File: src/rtl/i2c_slave_mb.sv
// rtl/i2c_slave_mb.sv - multi-bus I2C slave with a small write/read byte buffer
module i2c_slave_mb #(
    parameter int         NUM_I2C_BUSSES = 1,
    parameter logic [6:0] SLAVE_ADDR     = 7'h22,
    parameter int         MEM_DEPTH      = 16,
    localparam int        PTR_W          = $clog2(MEM_DEPTH),
    localparam int        SEL_W          = (NUM_I2C_BUSSES > 1) ? $clog2(NUM_I2C_BUSSES) : 1
) (
    input  logic                      clk_i,
    input  logic                      rst_i,
    input  logic [SEL_W-1:0]          bus_sel_i,
    input  logic [NUM_I2C_BUSSES-1:0] scl_i,
    input  logic [NUM_I2C_BUSSES-1:0] sda_i,
    output logic [NUM_I2C_BUSSES-1:0] sda_o,
    output logic                      busy_o,
    output logic                      wr_stb_o,
    output logic [7:0]                wr_data_o,
    output logic [PTR_W-1:0]          ptr_o,
    output logic                      done_o
);

    typedef enum logic [2:0] {
        ST_IDLE, ST_ADDR, ST_ADDR_ACK, ST_WR_DATA,
        ST_WR_ACK, ST_RD_DATA, ST_RD_ACK, ST_IGNORE
    } state_t;

    state_t           state, state_n;
    logic [SEL_W-1:0] bus_q;
    logic             scl_sel, sda_sel;
    logic [2:0]       scl_sync, sda_sync;   // [1:0] synchroniser, [2] history
    logic [6:0]       shift_q;              // the 8th bit goes straight to its consumer
    logic [7:0]       shift_n;
    logic [2:0]       cnt_q;
    logic [PTR_W-1:0] ptr_q;
    logic             sda_q;
    logic             ack_on_q;
    logic             ack_seen_q;
    logic             addressed_q;
    logic [7:0]       mem [MEM_DEPTH];
    logic [7:0]       rd_byte;

    logic scl_rise, scl_fall, start_det, stop_det, sda_bit, addr_match;

    assign scl_rise   = scl_sync[1] & ~scl_sync[2];
    assign scl_fall   = ~scl_sync[1] & scl_sync[2];
    assign start_det  = scl_sync[1] & sda_sync[2] & ~sda_sync[1];
    assign stop_det   = scl_sync[1] & ~sda_sync[2] & sda_sync[1];
    assign sda_bit    = sda_sync[1];
    assign shift_n    = {shift_q, sda_bit};
    assign addr_match = (shift_n[7:1] == SLAVE_ADDR);
    assign rd_byte    = mem[ptr_q];
    assign ptr_o      = ptr_q;

    // Route the latched bus into the synchroniser; unselected lines idle high
    always_comb begin
        scl_sel = 1'b1;
        sda_sel = 1'b1;
        for (int i = 0; i < NUM_I2C_BUSSES; i++) begin
            if (bus_q == SEL_W'(i)) begin
                scl_sel = scl_i[i];
                sda_sel = sda_i[i];
            end
        end
    end

    for (genvar g = 0; g < NUM_I2C_BUSSES; g++) begin : g_sda
        assign sda_o[g] = (bus_q == SEL_W'(g)) ? sda_q : 1'b1;
    end

    // Bus selection only follows bus_sel_i between transfers
    always_ff @(posedge clk_i or posedge rst_i) begin
        if (rst_i)
            bus_q <= '0;
        else if (state == ST_IDLE)
            bus_q <= bus_sel_i;
    end

    // Two-flop synchronisers plus one history stage for edge detection
    always_ff @(posedge clk_i or posedge rst_i) begin
        if (rst_i) begin
            scl_sync <= 3'b111;
            sda_sync <= 3'b111;
        end else begin
            scl_sync <= {scl_sync[1:0], scl_sel};
            sda_sync <= {sda_sync[1:0], sda_sel};
        end
    end

    // State register
    always_ff @(posedge clk_i or posedge rst_i) begin
        if (rst_i)
            state <= ST_IDLE;
        else
            state <= state_n;
    end

    // Next state: START/STOP override any bit-level progress
    always_comb begin
        state_n = state;
        if (start_det) begin
            state_n = ST_ADDR;
        end else if (stop_det) begin
            state_n = ST_IDLE;
        end else begin
            case (state)
                ST_ADDR:     if (scl_rise && cnt_q == 3'd7)
                                 state_n = addr_match ? ST_ADDR_ACK : ST_IGNORE;
                ST_ADDR_ACK: if (scl_fall && ack_on_q)
                                 state_n = shift_q[0] ? ST_RD_DATA : ST_WR_DATA;
                ST_WR_DATA:  if (scl_rise && cnt_q == 3'd7) state_n = ST_WR_ACK;
                ST_WR_ACK:   if (scl_fall && ack_on_q) state_n = ST_WR_DATA;
                ST_RD_DATA:  if (scl_fall && cnt_q == 3'd7) state_n = ST_RD_ACK;
                ST_RD_ACK: begin
                    if (scl_rise && sda_bit)
                        state_n = ST_IGNORE;
                    else if (scl_fall && ack_seen_q)
                        state_n = ST_RD_DATA;
                end
                default: ;
            endcase
        end
    end

    // Datapath: shift/count, SDA drive, buffer, pointer and status pulses
    always_ff @(posedge clk_i or posedge rst_i) begin
        if (rst_i) begin
            shift_q     <= '0;
            cnt_q       <= '0;
            ptr_q       <= '0;
            sda_q       <= 1'b1;
            ack_on_q    <= 1'b0;
            ack_seen_q  <= 1'b0;
            addressed_q <= 1'b0;
            busy_o      <= 1'b0;
            wr_stb_o    <= 1'b0;
            wr_data_o   <= '0;
            done_o      <= 1'b0;
            for (int i = 0; i < MEM_DEPTH; i++) mem[i] <= '0;
        end else begin
            wr_stb_o <= 1'b0;
            done_o   <= 1'b0;
            if (start_det) begin
                cnt_q    <= '0;
                ptr_q    <= '0;
                sda_q    <= 1'b1;
                ack_on_q <= 1'b0;
                busy_o   <= 1'b1;
            end else if (stop_det) begin
                sda_q       <= 1'b1;
                busy_o      <= 1'b0;
                done_o      <= addressed_q;
                addressed_q <= 1'b0;
            end else begin
                case (state)
                    ST_ADDR: if (scl_rise) begin
                        shift_q  <= shift_n[6:0];
                        cnt_q    <= cnt_q + 3'd1;
                        ack_on_q <= 1'b0;
                        if (cnt_q == 3'd7 && addr_match) addressed_q <= 1'b1;
                    end
                    ST_ADDR_ACK, ST_WR_ACK: if (scl_fall) begin
                        if (!ack_on_q) begin
                            sda_q    <= 1'b0;
                            ack_on_q <= 1'b1;
                        end else begin
                            // Reads present their MSB on the fall that ends the ACK
                            sda_q    <= (state == ST_ADDR_ACK && shift_q[0]) ? rd_byte[7] : 1'b1;
                            ack_on_q <= 1'b0;
                            cnt_q    <= '0;
                        end
                    end
                    ST_WR_DATA: if (scl_rise) begin
                        shift_q <= shift_n[6:0];
                        cnt_q   <= cnt_q + 3'd1;
                        if (cnt_q == 3'd7) begin
                            mem[ptr_q] <= shift_n;
                            wr_data_o  <= shift_n;
                            wr_stb_o   <= 1'b1;
                            ptr_q      <= ptr_q + 1'b1;
                            ack_on_q   <= 1'b0;
                        end
                    end
                    ST_RD_DATA: if (scl_fall) begin
                        cnt_q <= cnt_q + 3'd1;
                        if (cnt_q == 3'd7) begin
                            sda_q      <= 1'b1;
                            ptr_q      <= ptr_q + 1'b1;
                            ack_seen_q <= 1'b0;
                        end else begin
                            sda_q <= rd_byte[3'd6 - cnt_q];
                        end
                    end
                    ST_RD_ACK: begin
                        if (scl_rise && !sda_bit) ack_seen_q <= 1'b1;
                        if (scl_fall && ack_seen_q) begin
                            sda_q <= rd_byte[7];
                            cnt_q <= '0;
                        end
                    end
                    default: sda_q <= 1'b1;
                endcase
            end
        end
    end

endmodule

File: config.mk
export PLATFORM = asap7
export DESIGN_NAME = i2c_slave_mb
export DESIGN_NICKNAME = d
export VERILOG_FILES = /design/src/rtl/i2c_slave_mb.sv
export SDC_FILE = /design/constraint.sdc
export NUM_CORES = 1
export LEC_CHECK = 0
export ABC_CLOCK_PERIOD_IN_PS = 710
export BUFFER_PORTS_ARGS = -buffer_cell BUFx2_ASAP7_75t_R
export CORE_UTILIZATION = 60
export CORNER = BC
export DETAILED_ROUTE_END_ITERATION = 8
export PLACE_DENSITY_LB_ADDON = 0.25
export SLEW_MARGIN = 0
export SYNTH_ARGS = -nofsm -noshare
export SYNTH_HDL_FRONTEND = slang
export SYNTH_SLANG_ARGS = --single-unit
File: constraint.sdc
# times in ps, capacitances in fF
create_clock -name clk_i -period 710 [get_ports clk_i]
set_input_delay 142 -clock clk_i [delete_from_list [all_inputs] [get_ports clk_i]]
set_output_delay 142 -clock clk_i [all_outputs]
set_load 5 [all_outputs]
==> impl_metrics.ini, run 1 <==
[status]
status = finished, violations left
violations = max-slew violations

[worst_setup_path]
endpoint = ptr_o[0]
crit_type = reg2out
path_max_fanout = 40
r2r_start = ptr_o[1]$_DFFE_PP0P_
r2r_end = sda_q$_DFFE_PP1P_
reg2regPathDepth = 7
startpoint = ptr_o[0]$_DFFE_PP0P_
ff2ff_setup_slack_ps = 313
arrival_ps = 267
critPathLaunchType = flip-flop
required_ps = 568
end_kind = output pin

[clock_network]
cts_buffers = 17
post-cts-setup-buffer-count = 0
cts_root_buffer = BUFx4
clk_latency_ps = 64
postCtsHoldBufs = 0
cts_sinks = 167
clockBufferDepth = 2
h-tree-depth = 4
cts_tree = built
cts_resized = 0
clk_pin_slew_ps = 14

[min_path]
min_path_cells = 1
worstHoldStart = sda_sync[0]$_DFF_PP1_
worst_hold_path_type = reg2reg

[sta]
clock.fmax_ghz = 2.44
timing.final.crit_share_pct = 57.6
relSlewSlack_pct = -6.74
min_period_ps = 409
clock_skew_ps = 4.65
final_hold_viol_count = 0
fin_tns_setup_ps = 0
maxSlewViolCount = 34
finalWorstSetupSlack_ps = 301
setup_viol = 0
grt_setup_unrepaired = false
holdWs_ps = 31.8
worst_pin_slew_ps = 342

[floorplan]
io-pin-count = 21
num_rows = 55
die_h_um = 17.0
initial_core_util_pct = 60.6
dieArea_um2 = 288
core_area_um2 = 222
dieWidth_um = 17.0

[final_layout]
regArea_um2 = 63.3
layout_common_cells = 180 x NAND2x1, 167 x DFFASRHQNx1, 167 x TIEHIx1
stdcell_count = 1211
insertedDiodeCount = 0
syn2layout_area_growth_pct = 9.33
drive_gt1_share_pct = 29.2
layout_commonest_cell = NAND2x1
fill_cells = 1184
final_util_pct = 66.3
finalNetCount = 1093
multiInputGateArea_um2 = 61.5

[pwr]
p_int_uw = 536
power.switching_uw = 373
p_seq_share_pct = 37.7
clock_power_share_pct = 35.9
power_frac_comb_pct = 26.4
ir_drop_mv = 3.15
p_leak_nw = 78.5
power.switching_fraction_pct = 41.0
p_per_area_nw_per_um2 = 6180

[route]
m4WireLength_um = 363
wl_um = 2750
avgViaCountPerCell = 7.68
wl_per_cell_um = 2.27
ant_nets = 0
wl_m2_um = 955
drtPass1Iterations = 4
remaining_drc_errors = 0
drt-initial-drc-count = 269
wl_m3_um = 1390
vias = 9299

[placement]
dp_hpwl_um = 1790
dpl_worst_slack_ps = 355
placedCellCount = 1179
place_congestion = 0.591
io_buffers = 20

[yosys]
synth-seq-cells = 167
syn_area_um2 = 135
synthCells = 950
syn_area_per_cell_um2 = 0.142
yosysWarnings = 1
synth_cell_type_count = 34
yosysSeqAreaShare_pct = 47.0

[global_route]
grt.total_usage_pct = 11.9
grt_start_max_net_pins = 127
grt_pass1_wl_um = 4340
overflow = 0
grt_pass1_vias = 8063

[run]
drv_cap = 0
==> layer usage <==
metal,up-vias,global-route usage (%)
M4,50,3.16
M2,5220,29.3
M7,-,0
M3,728,24.0
M6,0,0
M1,3299,-
M5,2,2.04
==> flip-flops by register name, indices dropped and copies added, names as in the netlist, 3 cells and up <==
signal and count:
wr_data_o 8, scl_sync 3, sda_sync 3, cnt_q 3
mem 128, ptr_o 4, shift_q 7, state 3
==> stage by stage <==
stage / total power, mW / instance area [um^2]
2_1_floorplan: 0.556 / 142
6_report: 0.910 / 147
3_5_place_dp: 0.583 / 142
3_3_place_gp: 0.582 / 142
5_1_grt: 0.933 / 147
4_1_cts: 0.906 / 147
==> power groups by stage <==
stage / Sequential, mW / Clock, mW / Combinational [mW]
detailed placement: 0.346 / 0 / 0.237
CTS: 0.341 / 0.328 / 0.237
global placement: 0.346 / 0 / 0.236
global route: 0.345 / 0.338 / 0.250
finish: 0.342 / 0.327 / 0.240
floorplan: 0.270 / 0 / 0.286
==> cells by family after synthesis <==
| kind of cell | share of synthesized area, % |
|---|---|
| simple gates | 22.2 |
| compound gates | 22.9 |
| buf+inv | 7.35 |
| flops | 47.0 |
| xor+xnor | 0.476 |
| other cells | 0.0325 |
==> Yosys cell counts <==
master | number | area (um^2)
INVx2 | 1 | 0.0583
OAI22x1 | 2 | 0.292
NAND2x1 | 180 | 15.7
AOI211x1 | 1 | 0.175
BUFx6f | 4 | 0.583
AND4x1 | 14 | 1.43
AO211x2 | 1 | 0.233
NOR2x1 | 8 | 0.700
AO22x1 | 1 | 0.131
AND2x4 | 12 | 1.75
AOI21x1 | 51 | 5.95
NOR3x1 | 1 | 0.160
OA33x2 | 10 | 1.46
INVx1 | 99 | 4.33
AO32x1 | 1 | 0.117
XNOR2x2 | 2 | 0.321
XOR2x2 | 2 | 0.321
OAI21x1 | 3 | 0.350
OA21x2 | 112 | 11.4
BUFx4f | 1 | 0.117
OR4x1 | 12 | 1.22
DFFASRHQNx1 | 167 | 63.3
BUFx2 | 60 | 4.37
AND5x1 | 4 | 0.467
OR5x1 | 2 | 0.233
BUFx3 | 5 | 0.437
AO21x1 | 29 | 2.54
AND2x2 | 51 | 4.46
OA211x2 | 69 | 8.05
OR2x2 | 4 | 0.350
OR3x1 | 18 | 1.57
TIEHIx1 | 1 | 0.0437
AO222x2 | 1 | 0.175
AND3x1 | 21 | 1.84
==> area by class of cell <==
class / count / area share (%)
sequential: 167 / 43.0
multi-input combinational: 612 / 41.7
tie: 167 / 4.96
inverter: 100 / 3.00
clock buffer: 22 / 2.97
tap: 110 / 2.18
timing repair buffer: 23 / 1.25
clock inverter: 10 / 0.931
==> worst max-delay path, stage by stage, from the launching register on <==
cell and delay [ps]:
DFFASRHQNx1 39, BUFx3 35, INVx1 89, BUFx2 38
==> worst min-delay path by stage <==
stage	slack (ps)	end
after detailed placement	32	sda_sync[1]$_DFF_PP1_
after CTS	32	scl_sync[1]$_DFF_PP1_
after global routing	33	sda_sync[1]$_DFF_PP1_
after floorplan	31	scl_sync[1]$_DFF_PP1_
after global placement	32	sda_sync[1]$_DFF_PP1_
final	32	sda_sync[1]$_DFF_PP1_
(Power assumes the default switching activity.)
==> inputs of run 2 (changes only) <==
--- a/config.mk
+++ b/config.mk
@@ -5,7 +5,7 @@
 export SDC_FILE = /design/constraint.sdc
 export NUM_CORES = 1
 export LEC_CHECK = 0
-export ABC_CLOCK_PERIOD_IN_PS = 710
+export ABC_CLOCK_PERIOD_IN_PS = 420
 export BUFFER_PORTS_ARGS = -buffer_cell BUFx2_ASAP7_75t_R
 export CORE_UTILIZATION = 60
 export CORNER = BC
==> constraint.sdc (replaced) <==
# times in ps, capacitances in fF
create_clock -name clk_i -period 420 [get_ports clk_i]
set_input_delay 84 -clock clk_i [delete_from_list [all_inputs] [get_ports clk_i]]
set_output_delay 84 -clock clk_i [all_outputs]
set_load 5 [all_outputs]
==> run 2 against run 1 <==
  * The run now ends clean
  * Critical path depth rose by 1
  * Power rose by 70%
  * Flip-flop and latch count did not move
  * Cell count rose by 0.91%
  * Critical path type unchanged
  * Critical endpoint is now ptr_o[1]
==> impl_metrics.ini, run 2 (synthesis gave the netlist of run 1 again) <==
[status]
status = complete, no violations

[pwr]
power_frac_comb_pct = 33.7
ir_drop_mv = 6.78
p_leak_nw = 80.4
power.switching_uw = 639
p_int_uw = 903
p_seq_share_pct = 31.2
clock_power_share_pct = 35.1
p_per_area_nw_per_um2 = 10400
power.switching_fraction_pct = 41.5

[floorplan]
core_area_um2 = 222
io-pin-count = 21
dieWidth_um = 17.0
die_h_um = 17.0
initial_core_util_pct = 60.6
dieArea_um2 = 288
num_rows = 55

[global_route]
grt.total_usage_pct = 12.0
overflow = 0
use_m3_pct = 24.4
busiest_layer = M2
grt_pass1_vias = 8108
grt_start_max_net_pins = 135
m2_usage_pct = 30.3
grt_pass1_wl_um = 4360
grtUsagem4_pct = 2.19

[sta]
clock.fmax_ghz = 2.50
maxSlewViolCount = 0
clock_skew_ps = 5.20
relSlewSlack_pct = 10.8
fin_tns_setup_ps = 0
worst_pin_slew_ps = 285
min_period_ps = 400
timing.final.crit_share_pct = 95.1
setup_viol = 0
final_hold_viol_count = 0
grt_setup_unrepaired = false

[route]
drt-initial-drc-count = 312
wl_m2_um = 970
ant_nets = 0
vias = 9404
m4WireLength_um = 379
wl_um = 2790
remaining_drc_errors = 0
avgViaCountPerCell = 7.70
wl_per_cell_um = 2.28
wl_m3_um = 1410
drtPass1Iterations = 4

[final_layout]
drive_gt1_share_pct = 29.9
stdcell_count = 1222
layout_common_cells = 180 x NAND2x1, 167 x DFFASRHQNx1, 167 x TIEHIx1
finalNetCount = 1104
regArea_um2 = 63.3
multiInputGateArea_um2 = 61.5
largest-register = mem
insertedDiodeCount = 0
layout_commonest_cell = NAND2x1
largest_register_ffs = 128
fill_cells = 1191
syn2layout_area_growth_pct = 10.3
top_regs = mem (128), wr_data_o (8), shift_q (7)

[clock_network]
clk_pin_slew_ps = 14
clockBufferDepth = 2
h-tree-depth = 4
cts_tree = built
postCtsHoldBufs = 0
cts_root_buffer = BUFx4
cts_resized = 0
cts_buffers = 17
cts_sinks = 167
post-cts-setup-buffer-count = 0
clk_latency_ps = 65

[min_path]
worst_hold_path_type = in2reg

[worst_setup_path]
end_kind = output pin
cpPeakStageDelay_ps = 48
critPathLaunchType = flip-flop
crit_chain = BUFx24, INVx1, BUFx3, BUFx2
path_max_fanout = 134
crit_type = reg2out
arrival_ps = 316
required_ps = 336
critPathSlowestCell = DFFASRHQNx1

[placement]
place_congestion = 0.619
io_buffers = 20
dp_hpwl_um = 1850
placedCellCount = 1190

[run]
drv_cap = 0
run 2: cell types whose count changed in the layout (fill, tap and decap cells not counted), sizes merged:
cell / change
BUF: +11
run 2: critical path: cells and delay by family, from the launching register on:
family,cells,cell delay (ps)
buffers and inverters,4,116
flip-flops,1,48
run 2: path summary, 6_finish.rpt:
path,start,end,slack (ps),cells past startpoint
worst max register to register,ptr_o[1]$_DFFE_PP0P_,sda_q$_DFFE_PP1P_,65,7
min in group asynchronous,rst_i,wr_data_o[7]$_DFFE_PP0P_,36,2
worst min-delay path,sda_i,sda_sync[0]$_DFF_PP1_,28,3
worst max-delay path,ptr_o[1]$_DFFE_PP0P_,ptr_o[1],20,4
max in group asynchronous,rst_i,mem[107]$_DFFE_PP0P_,250,3
worst min register to register,scl_sync[0]$_DFF_PP1_,scl_sync[1]$_DFF_PP1_,32,1
run 2: power groups by stage:
stage               sequential [mW]  combinational [mW]  clock (mW)
floorplan                     0.455               0.484           0
global placement              0.490               0.508           0
detailed placement            0.490               0.511           0
CTS                           0.481               0.513       0.541
global route                  0.484               0.538       0.557
finish                        0.482               0.520       0.541
run 2: cell type report:
class,count,area share [%]
multi-input combinational,612,41.3
clock inverter,10,0.951
sequential,167,42.6
tie,167,4.91
timing repair buffer,34,2.28
inverter,100,2.97
tap,110,2.16
clock buffer,22,2.80
run 2: metrics by stage:
| step | instance area [um^2] | hold WS (ps) | total power [mW] | util (%) | worst slack [ps] |
|---|---|---|---|---|---|
| global route | 149 | 27.7 | 1.58 | 66.9 | 45.3 |
| floorplan | 142 | 30.8 | 0.939 | - | 113 |
| CTS | 149 | 27.8 | 1.54 | 66.9 | 97.3 |
| finish | 149 | 27.8 | 1.54 | 66.9 | 20.5 |
| global placement | 143 | 31.7 | 0.998 | 64.4 | 114 |
| detailed placement | 143 | 32.1 | 1.00 | 64.4 | 110 |
run 2: routing by layer:
layer	share of wire (%)	vias to the layer above
M1	-	3321
M5	1.1	0
M3	51	775
M2	35	5269
M4	14	39
M7	0	-
M6	0	0
==> inputs of run 3 (changes only) <==
--- a/config.mk
+++ b/config.mk
@@ -10,7 +10,7 @@
 export CORE_UTILIZATION = 60
 export CORNER = BC
 export DETAILED_ROUTE_END_ITERATION = 8
-export PLACE_DENSITY_LB_ADDON = 0.25
+export PLACE_DENSITY = 0.79
 export SLEW_MARGIN = 0
 export SYNTH_ARGS = -nofsm -noshare
 export SYNTH_HDL_FRONTEND = slang
==> run 3 against run 2 <==
  * Cell count rose by 0.33%
  * Highest routed layer unchanged
  * Setup slack improved by 66 ps
  * Combinational power rose by 2%
  * Worst hold slack improved by 0.50 ps
  * Critical path depth fell by 1
  * First-iteration DRC count rose by 12%
==> impl_metrics.ini, run 3 (synthesis gave the netlist of run 1 again) <==
[sta]
min_period_ps = 333
relSlewSlack_pct = 38.4
grt_setup_unrepaired = false
worst_pin_slew_ps = 197
final_hold_viol_count = 0
clock.fmax_ghz = 3.00
clock_skew_ps = 5.36
setup_viol = 0
maxSlewViolCount = 0
timing.final.crit_share_pct = 79.4
holdWs_ps = 28.3
fin_tns_setup_ps = 0

[clock_network]
clockBufferDepth = 2
cts_root_buffer = BUFx4
clk_pin_slew_ps = 13
postCtsHoldBufs = 0
cts_resized = 0
clk_latency_ps = 64
cts_sinks = 167
h-tree-depth = 4
post-cts-setup-buffer-count = 0
cts_tree = built
cts_buffers = 17

[floorplan]
io-pin-count = 21
dieWidth_um = 17.0
die_h_um = 17.0
initial_core_util_pct = 60.6
core_area_um2 = 222
num_rows = 55
dieArea_um2 = 288

[pwr]
power_frac_comb_pct = 34.1
p_int_uw = 902
clock_power_share_pct = 35.5
power.switching_fraction_pct = 41.8
p_seq_share_pct = 30.4
p_leak_nw = 79.9
p_per_area_nw_per_um2 = 10400
power.switching_uw = 648
ir_drop_mv = 5.73
total_power_mw = 1.55

[route]
avgViaCountPerCell = 7.64
wl_um = 2750
remaining_drc_errors = 0
ant_nets = 0
drt-initial-drc-count = 348
wl_m2_um = 978
drtPass1Iterations = 4
wl_per_cell_um = 2.24
wl_m3_um = 1360
vias = 9368
m4WireLength_um = 368
top_layer_used = M5

[worst_setup_path]
crit_chain = BUFx6f, INVx1, BUFx2
reg2regPathDepth = 6
required_ps = 336
critPathLaunchType = flip-flop
path_buf_inv = 3
cpPeakStageDelay_ps = 54
critPathSlowestCell = DFFASRHQNx1
endpoint = ptr_o[1]
startpoint = ptr_o[1]$_DFFE_PP0P_
crit_type = reg2out
r2r_start = state[0]$_DFFE_PP0P_
end_kind = output pin
cpLargestDelayFamily = buffers and inverters
path_max_fanout = 56
arrival_ps = 250
path_depth = 3
r2r_end = mem[9]$_DFFE_PP0P_
ff2ff_setup_slack_ps = 99

[final_layout]
layout_common_cells = 180 x NAND2x1, 167 x DFFASRHQNx1, 167 x TIEHIx1
final_util_pct = 67.2
top_regs = mem (128), wr_data_o (8), shift_q (7)
largest_register_ffs = 128
drive_gt1_share_pct = 30.1
syn2layout_area_growth_pct = 10.8
layout_commonest_cell = NAND2x1
finalNetCount = 1108
insertedDiodeCount = 0
largest-register = mem

[global_route]
grt_pass1_vias = 7972
grt_pass1_wl_um = 4330
grt.total_usage_pct = 11.9
overflow = 0
grt_start_max_net_pins = 72

[placement]
io_buffers = 20
place_congestion = 0.617
dp_hpwl_um = 1850

[run]
drv_cap = 0

[status]
status = complete, no violations

[min_path]
worst_hold_path_type = in2reg
run 3: layer usage:
metal	vias up	GRT usage, %
M4	40	2.12
M3	768	23.5
M6	0	0
M5	0	2.12
M1	3329	-
M2	5231	30.7
M7	-	0
run 3: worst min-delay path, stage by stage:
cell and delay [ps]:
BUFx2 10, INVx1 5, NAND2x1 5
run 3: metrics by stage:
step	std cells	setup WS, ps	cell area (um^2)
after floorplan	1116	113	142
after global placement	1194	114	143
after detailed placement	1194	110	143
after CTS	1226	92.7	149
after global routing	1226	78.4	149
final	1226	86.5	149
run 3: worst min path at each step:
stage | depth (start not counted) | from | to
floorplan | 1 | scl_sync[0]$_DFF_PP1_ | scl_sync[1]$_DFF_PP1_
finish | 3 | sda_i | sda_sync[0]$_DFF_PP1_
CTS | 3 | sda_i | sda_sync[0]$_DFF_PP1_
global placement | 1 | scl_sync[0]$_DFF_PP1_ | scl_sync[1]$_DFF_PP1_
global route | 3 | sda_i | sda_sync[0]$_DFF_PP1_
detailed placement | 1 | scl_sync[0]$_DFF_PP1_ | scl_sync[1]$_DFF_PP1_
run 3: area by class of cell:
cell class                 instances  area (um^2)
clock buffer                      20         4.01
clock inverter                    12         2.32
fill                            1178         72.9
inverter                         100         4.42
multi-input combinational        612         61.5
sequential                       167         63.3
tap                              110         3.21
tie                              167         7.30
timing repair buffer              38         3.21
run 3: power groups by stage:
stage | sequential (mW) | combinational [mW] | clock (mW)
finish | 0.471 | 0.529 | 0.551
global route | 0.474 | 0.550 | 0.570
CTS | 0.471 | 0.524 | 0.552
detailed placement | 0.480 | 0.523 | 0
global placement | 0.479 | 0.521 | 0
floorplan | 0.455 | 0.484 | 0
